This design was run with modified .lib files in place of the original ASAP7 PDK's. Gate delays, capacitances and power were changed (see the excerpt below), so these are not the results of the original ASAP7. The PDK's .lef, .gds and wire RC files are unchanged.

--- config.mk ---
export PLATFORM = asap7
export DESIGN_NAME = tpx3_rx_packet_assembler
export DESIGN_NICKNAME = d
export VERILOG_FILES = /design/src/rtl/tpx3_rx_packet_assembler.sv
export SDC_FILE = /design/constraint.sdc
export NUM_CORES = 1
export LEC_CHECK = 0
export BUFFER_PORTS_ARGS = -buffer_cell BUFx2_ASAP7_75t_R
export CAP_MARGIN = 10
export CORE_ASPECT_RATIO = 1.4
export CORE_MARGIN = 2
export CORE_UTILIZATION = 50
export CORNER = WC
export DETAILED_ROUTE_END_ITERATION = 10
export GPL_TIMING_DRIVEN = 0
export PLACE_DENSITY = 0.74
export REMOVE_ABC_BUFFERS = 1
export SLEW_MARGIN = 15
export SYNTH_ARGS = -nofsm -noshare
export SYNTH_HDL_FRONTEND = slang
export SYNTH_SLANG_ARGS = --single-unit
export WC_NLDM_LIB_FILES = /design/modified/asap7sc7p5t_AO_RVT_SS_nldm_211120.lib /design/modified/asap7sc7p5t_INVBUF_RVT_SS_nldm_220122.lib /design/modified/asap7sc7p5t_OA_RVT_SS_nldm_211120.lib /design/modified/asap7sc7p5t_SIMPLE_RVT_SS_nldm_211120.lib /design/modified/asap7sc7p5t_SEQ_RVT_SS_nldm_220123.lib
--- constraint.sdc ---
# times in ps, capacitances in fF
create_clock -name BUS_CLK -period 880 [get_ports BUS_CLK]
set_clock_uncertainty 20 [all_clocks]
set_input_delay 44 -clock BUS_CLK [delete_from_list [all_inputs] [get_ports BUS_CLK]]
set_output_delay 44 -clock BUS_CLK [all_outputs]
set_load 2 [all_outputs]
--- src/rtl/tpx3_rx_packet_assembler.sv ---
// Rebuilds 48-bit Timepix3 packets from pairs of 32-bit receiver FIFO words.
// Orphaned, stale and foreign-header halves are dropped and counted.
module tpx3_rx_packet_assembler #(
    parameter int unsigned DATA_IDENTIFIER = 0,
    parameter int unsigned TIMEOUT         = 255
) (
    input  logic        BUS_CLK,
    input  logic        BUS_RST,
    input  logic        ENABLE,
    input  logic        FIFO_EMPTY,
    input  logic [31:0] FIFO_DATA,
    output logic        FIFO_READ,
    output logic [47:0] OUT_DATA,
    output logic        OUT_VALID,
    input  logic        OUT_READY,
    input  logic        CNT_CLEAR,
    output logic [15:0] PKT_CNT,
    output logic [7:0]  ORPHAN_ERR_CNT,
    output logic [7:0]  HDR_ERR_CNT
);

    localparam logic [6:0]  ID_VALUE = DATA_IDENTIFIER[6:0];
    localparam logic [15:0] TO_VALUE = TIMEOUT[15:0];

    typedef enum logic {
        IDLE,
        HAVE_HIGH
    } state_t;

    state_t      r_state;
    logic [15:0] r_timer;
    logic [23:0] r_hi;
    logic [47:0] r_outData;
    logic        r_outValid;
    logic [15:0] r_pktCnt;
    logic [7:0]  r_orphanCnt;
    logic [7:0]  r_hdrCnt;

    logic        w_outFree;
    logic        w_read;
    logic        w_hdrOk;
    logic        w_goodPop;
    logic        w_badPop;
    logic        w_isHigh;
    logic [15:0] w_timerNext;
    logic        w_timeoutHit;
    logic        w_loadPkt;
    logic        w_orphanInc;

    assign w_outFree    = !r_outValid || OUT_READY;
    assign w_read       = ENABLE && !FIFO_EMPTY && w_outFree && !BUS_RST;
    assign w_hdrOk      = (FIFO_DATA[31:25] == ID_VALUE);
    assign w_goodPop    = w_read && w_hdrOk;
    assign w_badPop     = w_read && !w_hdrOk;
    assign w_isHigh     = FIFO_DATA[24];
    assign w_timerNext  = r_timer + 16'd1;

    // A valid-header pop in the deadline cycle takes priority over the timeout.
    assign w_timeoutHit = (r_state == HAVE_HIGH) && !w_goodPop &&
                          (TO_VALUE != 16'd0) && (w_timerNext == TO_VALUE);
    assign w_loadPkt    = w_goodPop && (r_state == HAVE_HIGH) && !w_isHigh;
    assign w_orphanInc  = (w_goodPop && (r_state == IDLE) && !w_isHigh) ||
                          (w_goodPop && (r_state == HAVE_HIGH) && w_isHigh) ||
                          w_timeoutHit;

    assign FIFO_READ      = w_read;
    assign OUT_DATA       = r_outData;
    assign OUT_VALID      = r_outValid;
    assign PKT_CNT        = r_pktCnt;
    assign ORPHAN_ERR_CNT = r_orphanCnt;
    assign HDR_ERR_CNT    = r_hdrCnt;

    always_ff @(posedge BUS_CLK) begin
        if (BUS_RST) begin
            r_state    <= IDLE;
            r_timer    <= 16'd0;
            r_hi       <= 24'd0;
            r_outData  <= 48'd0;
            r_outValid <= 1'b0;
        end else begin
            if (w_loadPkt) begin
                r_outData  <= {r_hi, FIFO_DATA[23:0]};
                r_outValid <= 1'b1;
            end else if (OUT_READY) begin
                r_outValid <= 1'b0;
            end

            case (r_state)
                IDLE: begin
                    if (w_goodPop && w_isHigh) begin
                        r_hi    <= FIFO_DATA[23:0];
                        r_timer <= 16'd0;
                        r_state <= HAVE_HIGH;
                    end
                end
                HAVE_HIGH: begin
                    if (w_goodPop) begin
                        if (w_isHigh) begin
                            r_hi    <= FIFO_DATA[23:0];
                            r_timer <= 16'd0;
                        end else begin
                            r_timer <= 16'd0;
                            r_state <= IDLE;
                        end
                    end else if (w_timeoutHit) begin
                        r_timer <= 16'd0;
                        r_state <= IDLE;
                    end else begin
                        r_timer <= w_timerNext;
                    end
                end
                default: r_state <= IDLE;
            endcase
        end
    end

    // Clear beats a same-cycle increment; error counters saturate, packet count wraps.
    always_ff @(posedge BUS_CLK) begin
        if (BUS_RST || CNT_CLEAR) begin
            r_pktCnt    <= 16'd0;
            r_orphanCnt <= 8'd0;
            r_hdrCnt    <= 8'd0;
        end else begin
            if (w_loadPkt) begin
                r_pktCnt <= r_pktCnt + 16'd1;
            end
            if (w_orphanInc && (r_orphanCnt != 8'hFF)) begin
                r_orphanCnt <= r_orphanCnt + 8'd1;
            end
            if (w_badPop && (r_hdrCnt != 8'hFF)) begin
                r_hdrCnt <= r_hdrCnt + 8'd1;
            end
        end
    end

endmodule

--- asap7_excerpts/config.mk ---
# From asap7/config.mk (excerpt)
# The design's config.mk overrides what is set with ?=.
export DONT_USE_CELLS          = *x1p*_ASAP7* *xp*_ASAP7*
export DONT_USE_CELLS          += SDF* ICG*
export IO_PLACER_H             ?= M4
export IO_PLACER_V             ?= M5
export PLACE_DENSITY ?= 0.60
export MIN_ROUTING_LAYER       ?= M2
export MIN_CLK_ROUTING_LAYER   ?= M4
export MAX_ROUTING_LAYER       ?= M7
--- asap7_excerpts/tech.lef ---
# From asap7/lef/asap7_tech_1x_201209.lef (excerpt)
LAYER M1
  TYPE ROUTING ;
  DIRECTION VERTICAL ;
  PITCH 0.036 ;
  WIDTH 0.018 ;
END M1
LAYER M2
  TYPE ROUTING ;
  DIRECTION HORIZONTAL ;
  WIDTH 0.018 ;
  PITCH 0.045 0.036 ;
END M2
LAYER M3
  TYPE ROUTING ;
  DIRECTION VERTICAL ;
  PITCH 0.036 ;
  WIDTH 0.018 ;
END M3
LAYER M4
  TYPE ROUTING ;
  DIRECTION HORIZONTAL ;
  PITCH 0.048 ;
  WIDTH 0.024 ;
END M4
LAYER M5
  TYPE ROUTING ;
  DIRECTION VERTICAL ;
  PITCH 0.048 ;
  WIDTH 0.024 ;
END M5
LAYER M6
  TYPE ROUTING ;
  DIRECTION HORIZONTAL ;
  PITCH 0.064 ;
  WIDTH 0.032 ;
END M6
LAYER M7
  TYPE ROUTING ;
  DIRECTION VERTICAL ;
  PITCH 0.064 ;
  WIDTH 0.032 ;
  TYPE ROUTING ;
  DIRECTION VERTICAL ;
END M7
# From asap7/lef/asap7sc7p5t_28_R_1x_220121a.lef (excerpt)
SITE asap7sc7p5t
  CLASS CORE ;
  SIZE 0.054 BY 0.270 ;
END asap7sc7p5t
--- asap7_excerpts/setRC.tcl ---
# From asap7/setRC.tcl (excerpt)
# Resistance in kohm and capacitance in fF, per um of wire. Final timing uses extracted values instead.
set_layer_rc -layer M2 -resistance 4.62311E-02 -capacitance 1.84542E-01
set_layer_rc -layer M3 -resistance 3.63251E-02 -capacitance 1.53955E-01
set_layer_rc -layer M4 -resistance 2.03083E-02 -capacitance 1.89434E-01
set_layer_rc -layer M5 -resistance 1.93005E-02 -capacitance 1.71593E-01
set_layer_rc -layer M6 -resistance 1.18619E-02 -capacitance 1.76146E-01
set_layer_rc -layer M7 -resistance 1.25311E-02 -capacitance 1.47030E-01
set_wire_rc -signal -resistance 3.23151E-02 -capacitance 1.73323E-01
set_wire_rc -clock -resistance 5.13971E-02 -capacitance 1.44549E-01
--- asap7_excerpts/modified/cells.lib ---
/* Modified .lib (not the original ASAP7 values) */
/* Excerpt of the modified library that the flow read. It holds, for a selection of cell families,
   the type with the most instances after synthesis (run 1). Some cells of the worst setup path
   after synthesis (run 1) are included. Some of that path's arcs have their delay table, with only
   the index points near the path's slews and loads. Of an arc's conditions, only those that set its
   delay on the path are kept. Further tables are examples, with their first few index points only.
   All files have the units and conditions of the first. Other cells, attributes and tables are
   omitted. */
/* /design/modified/asap7sc7p5t_AO_RVT_SS_nldm_211120.lib (modified) */
library (asap7sc7p5t_AO_RVT_SS_nldm_211120) {
  delay_model : table_lookup;
  capacitive_load_unit (1,ff);
  leakage_power_unit : "1pW";
  time_unit : "1ps";
  voltage_unit : "1V";
  nom_voltage : 0.63;
  lu_table_template (delay_template_7x7_x1) {
    variable_1 : input_net_transition;
    variable_2 : total_output_net_capacitance;
  }
  cell (AOI21x1_ASAP7_75t_R) {
    area : 0.11664;
    leakage_power () {
      value : 3816.5;
    }
    pin (Y) {
      direction : output;
      function : "(!A1 * !B) + (!A2 * !B)";
      max_capacitance : 23.04;
      timing () {
        related_pin : "A1";
        timing_sense : negative_unate;
        timing_type : combinational;
        cell_rise (delay_template_7x7_x1) {
          index_1 ("5, 10, 20");
          index_2 ("0.36, 0.72");
          values ( \
            "12.6467, 15.2278", \
            "13.8951, 16.495", \
            "16.2576, 18.9844" \
          );
        }
      }
    }
    pin (A1) {
      direction : input;
      capacitance : 1.08092;
    }
    pin (A2) {
      direction : input;
      capacitance : 0.92962;
    }
    pin (B) {
      direction : input;
      capacitance : 1.11967;
    }
  }
}
/* /design/modified/asap7sc7p5t_INVBUF_RVT_SS_nldm_220122.lib (modified) */
library (asap7sc7p5t_INVBUF_RVT_SS_nldm_211120) {
  lu_table_template (delay_template_7x7_x1) {
    variable_1 : input_net_transition;
    variable_2 : total_output_net_capacitance;
  }
  cell (BUFx2_ASAP7_75t_R) {
    area : 0.0729;
    leakage_power () {
      value : 3884.95;
    }
    pin (Y) {
      direction : output;
      function : "A";
      max_capacitance : 92.16;
      timing () {
        related_pin : "A";
        timing_sense : positive_unate;
        timing_type : combinational;
        cell_rise (delay_template_7x7_x1) {
          index_1 ("5, 10, 20");
          index_2 ("1.44, 2.88");
          values ( \
            "26.1156, 31.7841", \
            "28.1455, 33.8394", \
            "31.9898, 37.6323" \
          );
        }
      }
    }
    pin (A) {
      direction : input;
      capacitance : 0.41533;
    }
  }
  cell (INVx1_ASAP7_75t_R) {
    area : 0.04374;
    leakage_power () {
      value : 891.019;
    }
    pin (Y) {
      direction : output;
      function : "!A";
      max_capacitance : 46.08;
      timing () {
        related_pin : "A";
        timing_sense : negative_unate;
        timing_type : combinational;
        cell_rise (delay_template_7x7_x1) {
          index_1 ("5, 10, 20");
          index_2 ("0.72, 1.44");
          values ( \
            "9.83667, 14.4771", \
            "11.5884, 16.2608", \
            "15.0579, 19.8285" \
          );
        }
      }
    }
    pin (A) {
      direction : input;
      capacitance : 0.54404;
    }
  }
}
/* /design/modified/asap7sc7p5t_OA_RVT_SS_nldm_211120.lib (modified) */
library (asap7sc7p5t_OA_RVT_SS_nldm_211120) {
  lu_table_template (delay_template_7x7_x1) {
    variable_1 : input_net_transition;
    variable_2 : total_output_net_capacitance;
  }
  power_lut_template (power_template_7x7_x1) {
    variable_1 : input_transition_time;
    variable_2 : total_output_net_capacitance;
  }
  cell (OA211x2_ASAP7_75t_R) {
    area : 0.11664;
    leakage_power () {
      value : 4309.86;
    }
    pin (Y) {
      direction : output;
      function : "(A1 * B * C) + (A2 * B * C)";
      max_capacitance : 92.16;
      timing () {
        related_pin : "A1";
        timing_sense : positive_unate;
        timing_type : combinational;
        cell_rise (delay_template_7x7_x1) {
          index_1 ("5, 10, 20");
          index_2 ("1.44, 2.88");
          values ( \
            "26.8621, 31.4945", \
            "27.8472, 32.4682", \
            "29.9497, 34.5842" \
          );
        }
      }
      internal_power () {
        related_pin : "C";
        when : "(!A1 * A2 * B)";
        rise_power (power_template_7x7_x1) {
          index_1 ("5, 10, 20");
          index_2 ("1.44, 2.88");
          values ( \
            "0.138436, 0.142064", \
            "0.137785, 0.141423", \
            "0.136639, 0.140566" \
          );
        }
      }
    }
    pin (A1) {
      direction : input;
      capacitance : 0.488719;
    }
    pin (A2) {
      direction : input;
      capacitance : 0.519915;
    }
    pin (B) {
      direction : input;
      capacitance : 0.394137;
    }
    pin (C) {
      direction : input;
      capacitance : 0.405168;
    }
  }
}
/* /design/modified/asap7sc7p5t_SIMPLE_RVT_SS_nldm_211120.lib (modified) */
library (asap7sc7p5t_SIMPLE_RVT_SS_nldm_211120) {
  lu_table_template (delay_template_7x7_x1) {
    variable_1 : input_net_transition;
    variable_2 : total_output_net_capacitance;
  }
  power_lut_template (power_template_7x7_x1) {
    variable_1 : input_transition_time;
    variable_2 : total_output_net_capacitance;
  }
  cell (AND2x2_ASAP7_75t_R) {
    area : 0.08748;
    pin (Y) {
      direction : output;
      function : "(A * B)";
      max_capacitance : 92.16;
      timing () {
        related_pin : "B";
        timing_sense : positive_unate;
        timing_type : combinational;
        cell_rise (delay_template_7x7_x1) {
          index_1 ("20, 40");
          index_2 ("1.44, 2.88");
          values ( \
            "24.6468, 28.8967", \
            "29.3659, 33.5984" \
          );
        }
      }
    }
    pin (A) {
      direction : input;
      capacitance : 0.384847;
    }
    pin (B) {
      direction : input;
      capacitance : 0.421734;
    }
  }
  cell (AND3x1_ASAP7_75t_R) {
    area : 0.08748;
    leakage_power () {
      value : 2940.21;
    }
    pin (Y) {
      direction : output;
      function : "(A * B * C)";
      max_capacitance : 46.08;
    }
    pin (A) {
      direction : input;
      capacitance : 0.471854;
    }
    pin (B) {
      direction : input;
      capacitance : 0.439574;
    }
    pin (C) {
      direction : input;
      capacitance : 0.438895;
    }
  }
  cell (NAND2x1_ASAP7_75t_R) {
    area : 0.08748;
    leakage_power () {
      value : 2559.95;
    }
    pin (Y) {
      direction : output;
      function : "(!A) + (!B)";
      max_capacitance : 46.08;
      timing () {
        related_pin : "A";
        timing_sense : negative_unate;
        timing_type : combinational;
        cell_rise (delay_template_7x7_x1) {
          index_1 ("5, 10, 20");
          index_2 ("0.72, 1.44, 2.88");
          values ( \
            "16.3039, 21.4736, 31.5953", \
            "18.0948, 23.3089, 33.4725", \
            "21.948, 27.1305, 37.2945" \
          );
        }
      }
      internal_power () {
        related_pin : "B";
        rise_power (power_template_7x7_x1) {
          index_1 ("5, 10, 20");
          index_2 ("0.72, 1.44");
          values ( \
            "0.187349, 0.193209", \
            "0.179655, 0.186992", \
            "0.17368, 0.177638" \
          );
        }
      }
    }
    pin (A) {
      direction : input;
      capacitance : 0.73067;
    }
    pin (B) {
      direction : input;
      capacitance : 0.730311;
    }
  }
  cell (NOR2x1_ASAP7_75t_R) {
    area : 0.08748;
    leakage_power () {
      value : 3300.17;
    }
    pin (Y) {
      direction : output;
      function : "(!A * !B)";
      max_capacitance : 46.08;
      timing () {
        related_pin : "A";
        timing_sense : negative_unate;
        timing_type : combinational;
        cell_rise (delay_template_7x7_x1) {
          index_1 ("5, 10, 20");
          index_2 ("0.72, 1.44");
          values ( \
            "14.7814, 19.7105", \
            "16.5114, 21.4771", \
            "19.5063, 24.5091" \
          );
        }
      }
    }
    pin (A) {
      direction : input;
      capacitance : 0.902597;
    }
    pin (B) {
      direction : input;
      capacitance : 0.917428;
    }
  }
  cell (OR2x2_ASAP7_75t_R) {
    area : 0.08748;
    leakage_power () {
      value : 3937.21;
    }
    pin (Y) {
      direction : output;
      function : "(A) + (B)";
      max_capacitance : 92.16;
    }
    pin (A) {
      direction : input;
      capacitance : 0.501416;
    }
    pin (B) {
      direction : input;
      capacitance : 0.51603;
    }
  }
  cell (OR3x1_ASAP7_75t_R) {
    area : 0.08748;
    pin (Y) {
      direction : output;
      function : "(A) + (B) + (C)";
      max_capacitance : 46.08;
      timing () {
        related_pin : "A";
        timing_sense : positive_unate;
        timing_type : combinational;
        cell_fall (delay_template_7x7_x1) {
          index_1 ("40, 80");
          index_2 ("1.44, 2.88, 5.76, 11.52");
          values ( \
            "65.6559, 76.5769, 95.3416, 129.994", \
            "77.6105, 88.7787, 107.747, 142.399" \
          );
        }
      }
    }
    pin (A) {
      direction : input;
      capacitance : 0.58213;
    }
    pin (B) {
      direction : input;
      capacitance : 0.541557;
    }
    pin (C) {
      direction : input;
      capacitance : 0.542109;
    }
  }
  cell (OR5x1_ASAP7_75t_R) {
    area : 0.11664;
    pin (Y) {
      direction : output;
      function : "(A) + (B) + (C) + (D) + (E)";
      max_capacitance : 46.08;
      timing () {
        related_pin : "D";
        timing_sense : positive_unate;
        timing_type : combinational;
        cell_fall (delay_template_7x7_x1) {
          index_1 ("40, 80");
          index_2 ("0.72, 1.44, 2.88, 5.76");
          values ( \
            "91.8549, 100.421, 113.951, 135.816", \
            "98.7166, 107.29, 120.778, 142.626" \
          );
        }
      }
      timing () {
        related_pin : "E";
        timing_sense : positive_unate;
        timing_type : combinational;
        cell_fall (delay_template_7x7_x1) {
          index_1 ("20, 40");
          index_2 ("2.88, 5.76");
          values ( \
            "111.285, 133.151", \
            "115.047, 136.886" \
          );
        }
      }
    }
    pin (A) {
      direction : input;
      capacitance : 0.512041;
    }
    pin (B) {
      direction : input;
      capacitance : 0.460823;
    }
    pin (C) {
      direction : input;
      capacitance : 0.459186;
    }
    pin (D) {
      direction : input;
      capacitance : 0.460542;
    }
    pin (E) {
      direction : input;
      capacitance : 0.49997;
    }
  }
  cell (XNOR2x1_ASAP7_75t_R) {
    area : 0.17496;
    pin (Y) {
      direction : output;
      function : "(A * B) + (!A * !B)";
      max_capacitance : 46.08;
      timing () {
        related_pin : "B";
        timing_sense : negative_unate;
        timing_type : combinational;
        when : "!A";
        cell_rise (delay_template_7x7_x1) {
          index_1 ("20, 40");
          index_2 ("0.72, 1.44, 2.88");
          values ( \
            "19.9167, 24.9713, 34.9148", \
            "24.2688, 30.0951, 40.2833" \
          );
        }
      }
    }
    pin (A) {
      direction : input;
      capacitance : 1.50455;
    }
    pin (B) {
      direction : input;
      capacitance : 1.51407;
    }
  }
  cell (XNOR2x2_ASAP7_75t_R) {
    area : 0.16038;
    leakage_power () {
      value : 6067.93;
    }
    pin (Y) {
      direction : output;
      function : "(A * B) + (!A * !B)";
      max_capacitance : 92.16;
    }
    pin (A) {
      direction : input;
      capacitance : 0.974366;
    }
    pin (B) {
      direction : input;
      capacitance : 0.927494;
    }
  }
}
/* /design/modified/asap7sc7p5t_SEQ_RVT_SS_nldm_220123.lib (modified) */
library (asap7sc7p5t_SEQ_RVT_SS_nldm_220123) {
  lu_table_template (delay_template_7x7) {
    variable_1 : input_net_transition;
    variable_2 : total_output_net_capacitance;
  }
  power_lut_template (passive_power_template_7x1) {
    variable_1 : input_transition_time;
  }
  cell (DFFHQNx1_ASAP7_75t_R) {
    area : 0.2916;
    leakage_power () {
      value : 5100.15;
    }
    pin (QN) {
      direction : output;
      function : "IQN";
      max_capacitance : 46.08;
      timing () {
        related_pin : "CLK";
        timing_sense : non_unate;
        timing_type : rising_edge;
        cell_fall (delay_template_7x7) {
          index_1 ("5, 10");
          index_2 ("1.44, 2.88");
          values ( \
            "73.3889, 85.8129", \
            "75.1071, 87.5435" \
          );
        }
      }
    }
    pin (CLK) {
      direction : input;
      capacitance : 0.366243;
      internal_power () {
        when : "(!D * !QN)";
        fall_power (passive_power_template_7x1) {
          index_1 ("5, 10");
          values ( \
            "0.676953, 0.673798" \
          );
        }
      }
    }
    pin (D) {
      direction : input;
      capacitance : 0.430275;
    }
    ff (IQN,IQNN) {
      clocked_on : "CLK";
      next_state : "!D";
    }
  }
}
(results with the modified .lib)
Word-level counts from Yosys, hierarchy flattened

Cells that the tools add are included.
Widths: inputs -> output; s select.

Flip-flop bits (word level): 122
Bits of input ports: 38
Output and inout port bits: 82
Logic and storage cells: 62

$add $sub $neg: 4
Equal/unequal tests: 6
Mux-type cells: 15
Bitwise operators: 1
Reductions and logical operators: 28

Operator list:

| operator              | count |
|---|---|
| $mux 24               | 3 |
| $mux 16               | 3 |
| $pmux 24 s2           | 1 |
| $add 16x1->16 const B | 2 |
| $pmux 16 s2           | 1 |
| $add 8x1->8 const B   | 2 |
| $eq 16x8->1 const B   | 1 |
| $ne 8x8->1 const B    | 2 |
| $logic_and 1x1->1     | 15 |
| $logic_not 7->1       | 1 |
| $logic_not 1->1       | 6 |
| $mux 1                | 6 |
| $logic_or 1x1->1      | 4 |
| $ne 2x1->1 const B    | 2 |
| $reduce_and 3->1      | 1 |
| $ne 2x2->1 const B    | 1 |
| $pmux 1 s2            | 1 |
| $reduce_bool 2->1     | 1 |
| $not 1->1             | 1 |

Logic depth before layout (Yosys ltp)

Gate-level depths: netlist (run 1).

Word-level depth: 11
Mapped depth: 10
Gate-level depth less buffers: 7

Worst setup path before layout (run 1)

OpenSTA, ideal clock, no wires.

Kind: reg2reg
Start point: register r_pktCnt[0] (netlist: PKT_CNT[0])
End point: register r_pktCnt[15] (netlist: PKT_CNT[15])
Setup time: 25.8 ps
Arrival: 596.0 ps
Required time: 834.2 ps
Setup slack: 238.2 ps
Stages on the path, launching flop included: 8
Path buffers: 0
Period minus slack after synthesis: 641.8 ps
Cells stage by stage: DFFHQNx1 OR3x1 OR4x1 OR5x1 OR5x1 OR3x1 XNOR2x1 AND2x2

Word-level cells in the longest chain between the ends: 1

RTL lines:

| element                  | line | RTL |
|---|---|---|
| start: declaration       | 35   | `logic [15:0] r_pktCnt;` |
| start signal: assignment | 125  | `r_pktCnt <= r_pktCnt + 16'd1;` |
| $add 16x1->16            | 125  |  |

No other way between the ends.
A chain may end at the register's enable or synchronous reset.

Worst setup path in the final report (run 1)

Start point: register r_outValid (netlist: OUT_VALID)
End point: register r_hi[21]

Word-level cells in the longest chain between the ends: 8
Elaborated cells on any way between the ends: 9
Those cells by class: eq/ne (2); reduce/logical (7)

RTL lines:

| element                            | line | RTL |
|---|---|---|
| start: declaration                 | 34   | `logic r_outValid;` |
| start signal: assignment           | 79   | `r_outValid <= 1'b0;` |
| start signal: assignment           | 83   | `r_outValid <= 1'b1;` |
| start signal: assignment           | 85   | `r_outValid <= 1'b0;` |
| $logic_not 1->1 (*)                | 50   | `assign w_outFree = !r_outValid \|\| OUT_READY;` |
| $logic_or 1x1->1 (*)               | 50   |  |
| $logic_and 1x1->1 (*) (2 in a row) | 51   | `assign w_read = ENABLE && !FIFO_EMPTY && w_outFree && !BUS_RST;` |
| $logic_and 1x1->1 (*)              | 53   | `assign w_goodPop = w_read && w_hdrOk;` |
| $logic_and 1x1->1                  | 90   | `if (w_goodPop && w_isHigh) begin` |
| $ne 2x1->1 (no line)               | --   |  |
| $reduce_and 3->1 (no line) (*)     | --   |  |
| end signal: assignment             | 91   | `r_hi <= FIFO_DATA[23:0];` |
| end signal: assignment             | 99   | `r_hi <= FIFO_DATA[23:0];` |
| end: declaration                   | 32   | `logic [23:0] r_hi;` |

Every way passes the cells marked *; elsewhere a longest branch is shown, timed or not.

Cells and area after synthesis (run 1), for the excerpt's cell types

Instances and area:

| library cell     | count | area (um2) |
|---|---|---|
| DFFHQNx1         | 122   | 35.575 |
| INVx1            | 95    | 4.155 |
| OA211x2          | 78    | 9.098 |
| NAND2x1          | 65    | 5.686 |
| BUFx2            | 40    | 2.916 |
| OR2x2            | 34    | 2.974 |
| AND3x1           | 25    | 2.187 |
| OR3x1            | 22    | 1.925 |
| AND2x2           | 15    | 1.312 |
| NOR2x1           | 14    | 1.225 |
| XNOR2x2          | 10    | 1.604 |
| OR5x1            | 7     | 0.816 |
| AOI21x1          | 6     | 0.700 |
| XNOR2x1          | 1     | 0.175 |
| other types (17) | 71    | 8.996 |
| total            | 605   | 79.344 |

Worst setup path after synthesis (run 1), arc by arc

OpenSTA, ideal clock, no wires.

Kind: reg2reg
Launch clock arrival: 0.0 ps

Arcs:

| library cell | timing arc | edge in and out | input slew (ps) | load (fF) | arc delay (ps) |
|---|---|---|---|---|---|
| DFFHQNx1     | CLK -> QN  | rise -> fall    | 0.0             | 2.68      | 82.4 |
| OR3x1        | A -> Y     | fall -> fall    | 50.3            | 3.10      | 81.1 |
| OR4x1        | D -> Y     | fall -> fall    | 51.2            | 0.50      | 75.6 |
| OR5x1        | E -> Y     | fall -> fall    | 24.6            | 3.88      | 119.7 |
| OR5x1        | D -> Y     | fall -> fall    | 70.7            | 2.75      | 118.0 |
| OR3x1        | C -> Y     | fall -> fall    | 57.9            | 1.94      | 74.3 |
| XNOR2x1      | B -> Y     | fall -> rise    | 38.1            | 0.42      | 21.5 |
| AND2x2       | B -> Y     | rise -> rise    | 27.3            | 0.43      | 23.4 |

Arrival: 596.0 ps
Required time: 834.2 ps
Setup slack: 238.2 ps

(results with the modified .lib)
==> results of run 1 <==
## cell families (layout without fill, tap and decap cells)
| family | Yosys count | count (layout) | synth area share (%) |
|---|---|---|---|
| xor+xnor | 15 | 15 | 3.05 |
| simple gates | 211 | 211 | 24.7 |
| compound gates | 122 | 122 | 18.5 |
| flops | 122 | 122 | 44.8 |
| buf+inv | 135 | 354 | 8.91 |
## registers in the layout, indices dropped and copies added (netlist names)
register        flops
PKT_CNT            16
ORPHAN_ERR_CNT      8
HDR_ERR_CNT         8
r_hi               24
r_timer            16
r_state             1
OUT_VALID           1
OUT_DATA           48
## metrics by stage
step / instances / setup slack [ps] / cell area (um2) / utilization (%)
6_report: 932 / 171 / 103 / 66.6
3_3_place_gp: 792 / -72.8 / 88.3 / 57.2
3_5_place_dp: 814 / 187 / 91.1 / 59.0
5_1_grt: 932 / 155 / 103 / 66.6
2_1_floorplan: 565 / 87.2 / 76.4 / -
4_1_cts: 921 / 178 / 102 / 66.0
## area by class of cell
class                      instances  area [um2]  area share (%)
clock buffer                      21        4.43            4.32
clock inverter                    11       0.889           0.866
inverter                          95        4.18            4.07
multi-input combinational        348        36.7            35.7
sequential                       122        35.6            34.6
tap                              108        3.15            3.07
timing repair buffer             227        17.8            17.3
## where the power goes
group | switching, W | internal (W)
Combinational | 0.00000432 | 0.00000944
Sequential | 0.0000000543 | 0.000194
Clock | 0.0000489 | 0.000148
## layout by cell type, fill, tap and decap left out, types with 7 or more instances in the layout
| cell | n |
|---|---|
| BUFx3 | 8 |
| OR3x1 | 22 |
| OR2x2 | 34 |
| OR4x1 | 18 |
| OR5x1 | 7 |
| OA211x2 | 78 |
| AND2x2 | 15 |
| NAND2x1 | 65 |
| AND3x1 | 25 |
| OAI21x1 | 7 |
| INVx1 | 94 |
| OA21x2 | 12 |
| BUFx10 | 16 |
| BUFx2 | 206 |
| NOR2x1 | 14 |
| XNOR2x2 | 10 |
| BUFx6f | 10 |
| DFFHQNx1 | 122 |
## worst min-delay path: cells and delay by family
kind            cells  cell delay [ps]
buf+inv             2               46
compound gates      1               23
simple gates        1               31
## timing repair
action	CTS	global route
gates resized for setup	0	0
endpoints found under the hold margin	74	11
hold buffers	75	11
## per-layer routing
metal / vias up / track usage [%] / wire length (um)
M3: 269 / 15.3 / 883
M7: - / 0 / 0
M5: 0 / 2.10 / 45
M2: 3166 / 15.5 / 658
M6: 0 / 0 / 0
M1: 2442 / - / -
M4: 62 / 2.76 / 125
## worst max-delay path by stage
| stage | cells after the start | end | slack, ps | from |
|---|---|---|---|---|
| 2_1_floorplan | 6 | r_timer[10]$_SDFFE_PP0P_ | 87 | OUT_VALID$_SDFFE_PP0P_ |
| 3_3_place_gp | 6 | r_timer[10]$_SDFFE_PP0P_ | -73 | BUS_RST |
| 3_5_place_dp | 7 | ORPHAN_ERR_CNT[4]$_SDFFE_PP0P_ | 187 | r_timer[0]$_SDFFE_PP0P_ |
| 4_1_cts | 12 | r_hi[21]$_SDFFE_PP0P_ | 178 | OUT_VALID$_SDFFE_PP0P_ |
| 5_1_grt | 12 | r_hi[21]$_SDFFE_PP0P_ | 155 | OUT_VALID$_SDFFE_PP0P_ |
| 6_report | 12 | r_hi[21]$_SDFFE_PP0P_ | 171 | OUT_VALID$_SDFFE_PP0P_ |
## Yosys cell counts, types with 4 or more instances
master    instances  area share, %
DFFHQNx1        122             45
INVx1            95            5.2
OA211x2          78             11
NAND2x1          65            7.2
BUFx2            40            3.7
OR2x2            34            3.7
AND3x1           25            2.8
OR3x1            22            2.4
OR4x1            18            2.3
AND2x2           15            1.7
NOR2x1           14            1.5
OA21x2           12            1.5
XNOR2x2          10            2.0
OAI21x1           7            1.0
OR5x1             7            1.0
AO21x1            6           0.66
AOI21x1           6           0.88
NOR3x1            5            1.0
XOR2x2            4           0.81
==> metrics.txt, run 1 <==
clock root cell BUFx4; vias roughly 6000; top-level I/O count 120; proportion of synthesized chip area in sequential cells roughly 45%; post-synthesis instance area between 70 and 80 um2; relative slew slack 56.3%; average cell area after synthesis roughly 0.13 um2; Tightest Pin Transition around 140 ps; startpoint kind of the worst setup timing path flop; Min-Delay Endpoint OUT_DATA[16]$_SDFFE_PP0P_; number of design-rule violations left by the first detailed-router iteration about 150; fin crit share 80.5%; r2r worst-path depth 12; per-cell via count in the routed design 6.37; GRT Util Overall 7.35%; Min-Delay Startpoint FIFO_DATA[16]; TNS Setup 0 ps; CP Data Required Time 961 ps; share of post-route cells with drive strength above 1 around 51%; nets@finish between 800 and 900; post-CTS setup-driven buffer insertion count 0; leakage power 2900 nW; IR drop worst, VDD ~3 mV; final-layout worst hold slack about 4.6 ps; Tot Pwr about 0.00041 W; reg-to-reg critical path startpoint OUT_VALID$_SDFFE_PP0P_; post-detailed-route wirelength per cell ~1.8 um; largest net degree at the start of global routing 39; antenna viol nets, final 0; f_max ~1.4 GHz; warnings from Yosys 1; # port buffers around 120; reg-to-reg critical path endpoint r_hi[21]$_SDFFE_PP0P_; fraction of registers with async set or reset after synthesis 0%; Cell Rows 54; number of flip-flops and latches in the synthesized netlist between 100 and 150; total clock sinks around 120; routed wire length ~1.7 mm; total iterations of the first detailed-routing run 4; Die Wd 14.6 um; result of the run finished, final reports clean; number of slew-limit violations in the final report 0; total power divided by cell area just under 4000 mW/mm2; clock transition at the registers of the reported paths ~23 ps; number of H-tree levels 4; core region area roughly 150 um2; critical setup path kind reg2reg; Synth Instances just over 600; delay of the slowest cell on the worst path around 120 ps; number of remaining DRC errors 0; cells along the critical path NOR2x1 -> OR4x1 -> OR3x1 -> BUFx3 -> BUFx3 -> BUFx3 -> BUFx3 -> BUFx3 -> BUFx3 -> NAND2x1 -> OA211x2 -> BUFx2; data arrival time of the critical path around 790 ps; final weighted congestion in routability-driven placement approximately 0.54; TritonCTS clock tree done; unrepaired setup endpoints after global routing no; count of endpoints failing hold in the final timing report 0; category of the worst setup path capture point flop; number of max-capacitance violations reported 0; most used flip-flop cell after synthesis DFFHQNx1; critical path buffer and inverter count 7; TritonCTS Buffers 17; Crit path top cell by count BUFx3; critical path peak fanout 8; antenna cells 0; # setup viols final 0; Synth-to-Final Area Change 29.4%; Die Outline Area between 200 and 300 um2; worst hold path depth 4; height of the die about 19 um; number of global-route vias before repair 5738; kind of cell with the highest combined delay on the critical path buffers and inverters; library cells used by synthesis 31; type of the tightest min-delay check in2reg; Bufs on Longest Clock Path 2; gr ovfl total 0; Final Critical Period 709 ps; filler cell count in the final layout between 700 and 800; register-to-register setup slack about 170 ps; Critical-path top delay cell OR4x1; clock insertion delay at the later pin of the skew report ~120 ps; Initial Utilization 51.4%; half-perimeter wire length after detailed placement between 1 and 1.5 mm; global-route wire length before repair ~2.7 mm
Power figures use the tool's default switching activity.
==> inputs of run 2 (changes only) <==
==> constraint.sdc (replaced) <==
# times in ps, capacitances in fF
create_clock -name BUS_CLK -period 743 [get_ports BUS_CLK]
set_clock_uncertainty 20 [all_clocks]
set_input_delay 37.15 -clock BUS_CLK [delete_from_list [all_inputs] [get_ports BUS_CLK]]
set_output_delay 37.15 -clock BUS_CLK [all_outputs]
set_load 2 [all_outputs]
(results with the modified .lib)
==> metrics.txt, run 2 (synthesized netlist as in run 1, its figures left out) <==
TritonCTS Buffers 17; most used cells in the layout excluding fill and tap cells 213 x BUFx2, 122 x DFFHQNx1, 94 x INVx1, 78 x OA211x2, 65 x NAND2x1; utilization after layout between 60% and 70%; combinational fraction of design power under 10%; half-perimeter wire length after detailed placement roughly 1.3 mm; relative slew slack around 56%; register-to-register setup slack about 36 ps; critical setup path kind reg2reg; startpoint kind of the worst setup timing path flop; antenna viol nets, final 0; TritonCTS clock tree done; f_max about 1.4 GHz; number of remaining DRC errors 0; number of max-capacitance violations reported 0; final worst slack ~36 ps; internal cell power about 0.00042 W; global-route wire length before repair 2.80 mm; per-cell via count in the routed design roughly 6.4; Placed Cells incl. Taps approximately 810; unrepaired setup endpoints after global routing no; Synth-to-Final Area Change 30.1%; clock transition at the registers of the reported paths 21 ps; largest net degree at the start of global routing 39; post-CTS setup-driven buffer insertion count 0; Crit path top cell by count BUFx3; number of H-tree levels 4; reg-to-reg critical path startpoint OUT_VALID$_SDFFE_PP0P_; Net Switching ~0.000063 W; fin crit share between 90% and 100%; r2r worst-path depth 12; total iterations of the first detailed-routing run 3; clock insertion delay at the later pin of the skew report between 100 and 150 ps; worst hold path depth 4; GRT Util Overall under 10%; total power divided by cell area around 4700 mW/mm2; Initial Utilization 51.4%; most common cell after layout, fill and taps aside BUFx2; final weighted congestion in routability-driven placement 0.544; number of slew-limit violations in the final report 0; Min-Delay Endpoint r_timer[7]$_SDFFE_PP0P_; Bufs on Longest Clock Path 2; Tot Pwr 0.000483 W; Final Critical Period ~710 ps; delay of the slowest cell on the worst path approximately 120 ps; IR drop worst, VDD 3.57 mV; antenna cells 0; Min-Delay Startpoint BUS_RST; vias about 6000; number of flip-flops in the largest register 48; Cell Rows 54; Resized cells post-CTS 0; Clock power frac about half; Sequential Power Share around 48%; CP Data Required Time 825 ps; data arrival time of the critical path 788 ps; post-detailed-route wirelength per cell approximately 1.8 um; critical path peak fanout 8; cells along the critical path NOR2x1 -> OR4x1 -> OR3x1 -> BUFx3 -> BUFx3 -> BUFx3 -> BUFx3 -> BUFx3 -> BUFx3 -> NAND2x1 -> OA211x2 -> BUFx2; start point of the critical path OUT_VALID$_SDFFE_PP0P_; gr ovfl total 0; nets@finish roughly 860; number of cells in the finished layout apart from fillers roughly 940; Die Outline Area ~280 um2; Die Wd ~15 um; clock root cell BUFx4; number of global-route vias before repair between 5000 and 6000; # setup viols final 0; category of the worst setup path capture point flop; Tightest Pin Transition roughly 140 ps; result of the run finished, final reports clean; height of the die 18.9 um; type of the tightest min-delay check in2reg; count of endpoints failing hold in the final timing report 0; switching portion of total power between 10% and 20%; reg-to-reg critical path endpoint r_hi[21]$_SDFFE_PP0P_; number of design-rule violations left by the first detailed-router iteration ~150; total clock sinks 122; top-level I/O count 120; share of post-route cells with drive strength above 1 51.5%; Critical-path top delay cell OR4x1; Placement Setup Slack about 50 ps; leakage power between 2000 and 3000 nW; routed wire length approximately 1.7 mm; # port buffers 119; core region area roughly 150 um2
==> run 2: power by group through the flow <==
stage / clock network [W] / registers, W / logic, W
floorplan: 0 / 0.000238 / 0.00000368
global placement: 0 / 0.000238 / 0.00000968
detailed placement: 0 / 0.000238 / 0.0000112
CTS: 0.000235 / 0.000231 / 0.0000181
global route: 0.000241 / 0.000231 / 0.0000191
finish: 0.000234 / 0.000231 / 0.0000185
==> run 2: timing repair <==
item / in CTS / in global routing
endpoints found under the hold margin: 75 / 2
hold buffers: 90 / 3
endpoints found under the setup margin: 0 / 0
==> run 2: area by class of cell <==
type                    count  area, um2
fillers                   750       51.1
clock inverters            11      0.889
repair buffers            234       18.3
flip-flops and latches    122       35.6
multi-input cells         348       36.7
well taps                 108       3.15
clock buffers              21       4.43
inverters                  95       4.18
==> run 2: critical path: cells and delay by family, from the launching register on <==
kind,cells,cell delay (ps)
flops,1,85
simple gates,4,267
buf+inv,7,281
compound gates,1,29
==> run 2: per-stage QoR <==
step | TNS (ps) | area [um2] | hold WS, ps
6_report | 0 | 103 | 0.907
5_1_grt | 0 | 103 | 0.0873
4_1_cts | 0 | 103 | 0.291
3_5_place_dp | 0 | 91.1 | 63.2
3_3_place_gp | -2740 | 88.3 | 60.8
2_1_floorplan | -352 | 76.4 | 9.12
==> run 2: worst max-delay path by stage <==
stage                                      to  slack [ps]  cells after the start
2_1_floorplan        r_timer[10]$_SDFFE_PP0P_         -50                      6
3_3_place_gp         r_timer[10]$_SDFFE_PP0P_        -203                      6
3_5_place_dp   ORPHAN_ERR_CNT[4]$_SDFFE_PP0P_          50                      7
4_1_cts                 r_hi[21]$_SDFFE_PP0P_          41                     12
5_1_grt                 r_hi[21]$_SDFFE_PP0P_          17                     12
6_report                r_hi[21]$_SDFFE_PP0P_          36                     12
==> run 2: per-layer routing <==
| layer | vias to the layer above | wire length [um] | global-route usage (%) |
|---|---|---|---|
| M5 | 0 | 53 | 2.10 |
| M3 | 298 | 893 | 15.8 |
| M7 | - | 0 | 0 |
| M1 | 2456 | - | - |
| M2 | 3208 | 652 | 15.6 |
| M6 | 0 | 0 | 0 |
| M4 | 62 | 136 | 2.83 |
==> inputs of run 3 (changes only) <==
--- a/config.mk
+++ b/config.mk
@@ -5,16 +5,18 @@
 export SDC_FILE = /design/constraint.sdc
 export NUM_CORES = 1
 export LEC_CHECK = 0
-export BUFFER_PORTS_ARGS = -buffer_cell BUFx2_ASAP7_75t_R
+export BUFFER_PORTS_ARGS = -buffer_cell BUFx4_ASAP7_75t_R
 export CAP_MARGIN = 10
 export CORE_ASPECT_RATIO = 1.4
 export CORE_MARGIN = 2
 export CORE_UTILIZATION = 50
 export CORNER = WC
+export CTS_CLUSTER_DIAMETER = 50
 export DETAILED_ROUTE_END_ITERATION = 10
 export GPL_TIMING_DRIVEN = 0
 export PLACE_DENSITY = 0.74
 export REMOVE_ABC_BUFFERS = 1
+export SKIP_LAST_GASP = 1
 export SLEW_MARGIN = 15
 export SYNTH_ARGS = -nofsm -noshare
 export SYNTH_HDL_FRONTEND = slang
(results with the modified .lib)
==> metrics.txt, run 3 (synthesized netlist as in run 1, its figures left out) <==
result of the run finished, final reports clean; Placed Instance Area between 90 and 100 um2; global-route wire length before repair 2.69 mm; Bufs on Longest Clock Path 2; number of H-tree levels 4; most common cell after layout, fill and taps aside DFFHQNx1; internal cell power 0.000438 W; cell area after layout 106 um2; IR drop worst, VDD 5.10 mV; share of post-route cells with drive strength above 1 between 50% and 60%; clock insertion delay at the later pin of the skew report ~120 ps; combinational fraction of design power under 10%; Synth-to-Final Area Change 33.6%; switching portion of total power around an eighth; data arrival time of the critical path a little under 800 ps; most used cells in the layout excluding fill and tap cells 122 x DFFHQNx1, 120 x BUFx4, 94 x INVx1, 78 x OA211x2, 74 x BUFx2; post-CTS setup-driven buffer insertion count 0; Initial Utilization between 50% and 60%; Die Outline Area about 280 um2; count of endpoints failing hold in the final timing report 0; r2r worst-path depth 7; f_max roughly 1.4 GHz; half-perimeter wire length after detailed placement between 1 and 1.5 mm; largest net degree at the start of global routing just over 40; total iterations of the first detailed-routing run 4; # port buffers 119; relative slew slack a little under three fifths; critical path peak fanout 9; number of max-capacitance violations reported 0; utilization after layout 68.7%; height of the die roughly 19 um; Net Switching between 0.00006 and 0.00007 W; core region area ~150 um2; number of design-rule violations left by the first detailed-router iteration 106; fin crit share approximately 94%; GRT Util Overall roughly 7.3%; leakage power around 3300 nW; vias just under 6000; worst hold path depth 4; final weighted congestion in routability-driven placement 0.546; gr ovfl total 0; total power divided by cell area about 4800 mW/mm2; # setup viols final 0; number of slew-limit violations in the final report 0; Cell Rows between 50 and 60; top-level I/O count between 100 and 150; number of flip-flops in the largest register 48; routed wire length 1.70 mm; clock transition at the registers of the reported paths between 20 and 25 ps; type of the tightest min-delay check in2reg; unrepaired setup endpoints after global routing no; final-layout worst hold slack between 6 and 7 ps; Die Wd about 15 um; TritonCTS clock tree done; category of the worst setup path capture point flop; antenna viol nets, final 0; CP Data Required Time 823 ps; number of remaining DRC errors 0; total clock sinks 122; antenna cells 0; TritonCTS Buffers 17; critical setup path kind reg2reg; Sequential Power Share 45.5%; Clock power frac approximately half; post-detailed-route wirelength per cell around 1.9 um; number of global-route vias before repair about 5600; startpoint kind of the worst setup timing path flop; Placed Cells incl. Taps about 810; Final Critical Period around 700 ps; clock root cell BUFx4; per-cell via count in the routed design approximately 6.5; Tightest Pin Transition 143 ps; number of cells in the finished layout apart from fillers 919; nets@finish 836
[run 3: cell types whose count changed in the layout (fill, tap and decap cells not counted), sizes merged]
cell,previous run,this run
BUF,255,235
[run 3: routing by layer]
layer	global-route usage [%]	vias up	routed length, um
M1	-	2415	-
M2	15.5	3147	663
M3	14.9	288	844
M4	2.55	77	129
M5	2.37	2	65
M6	0	0	0
M7	0	-	0
[run 3: cell type report]
class / count / area [um2]
multi-input cells: 348 / 36.7
well taps: 108 / 3.15
fillers: 765 / 48.3
repair buffers: 214 / 20.6
clock buffers: 21 / 4.75
flip-flops and latches: 122 / 35.6
clock inverters: 11 / 1.06
inverters: 95 / 4.18
[run 3: power by group through the flow]
stage | combinational [W] | clock [W] | sequential [W]
6_report | 0.0000220 | 0.000255 | 0.000231
5_1_grt | 0.0000226 | 0.000262 | 0.000230
4_1_cts | 0.0000205 | 0.000257 | 0.000231
3_5_place_dp | 0.0000143 | 0 | 0.000238
3_3_place_gp | 0.0000127 | 0 | 0.000238
2_1_floorplan | 0.00000368 | 0 | 0.000238
[run 3: path summary, 6_finish.rpt]
check                                 startpoint                              to  slack (ps)
setup / recovery         r_timer[0]$_SDFFE_PP0P_  ORPHAN_ERR_CNT[4]$_SDFFE_PP0P_          44
hold / removal                     FIFO_DATA[12]           r_hi[12]$_SDFFE_PP0P_           6
setup reg to reg         r_timer[0]$_SDFFE_PP0P_  ORPHAN_ERR_CNT[4]$_SDFFE_PP0P_          44
hold reg to reg   ORPHAN_ERR_CNT[7]$_SDFFE_PP0P_  ORPHAN_ERR_CNT[7]$_SDFFE_PP0P_          62
[run 3: metrics by stage]
stage	setup TNS [ps]	setup WS [ps]	total power, W
3_3_place_gp	-2626	-207	0.000251
6_report	0	44.0	0.000507
3_5_place_dp	0	50.7	0.000253
4_1_cts	0	48.5	0.000508
2_1_floorplan	-352	-49.8	0.000242
5_1_grt	0	27.2	0.000515
[run 3: repair_timing]
item | 4_1_cts | 5_1_grt
endpoints found under the hold margin | 77 | 16
resized for setup | 0 | 0
hold buffers | 59 | 14
[run 3: critical path, stage by stage, from the launching register on]
cell	delay, ps
DFFHQNx1	115
OR5x1	140
OR3x1	97
NOR2x1	50
XNOR2x2	74
AO32x1	91
NAND3x1	53
OA211x2	34
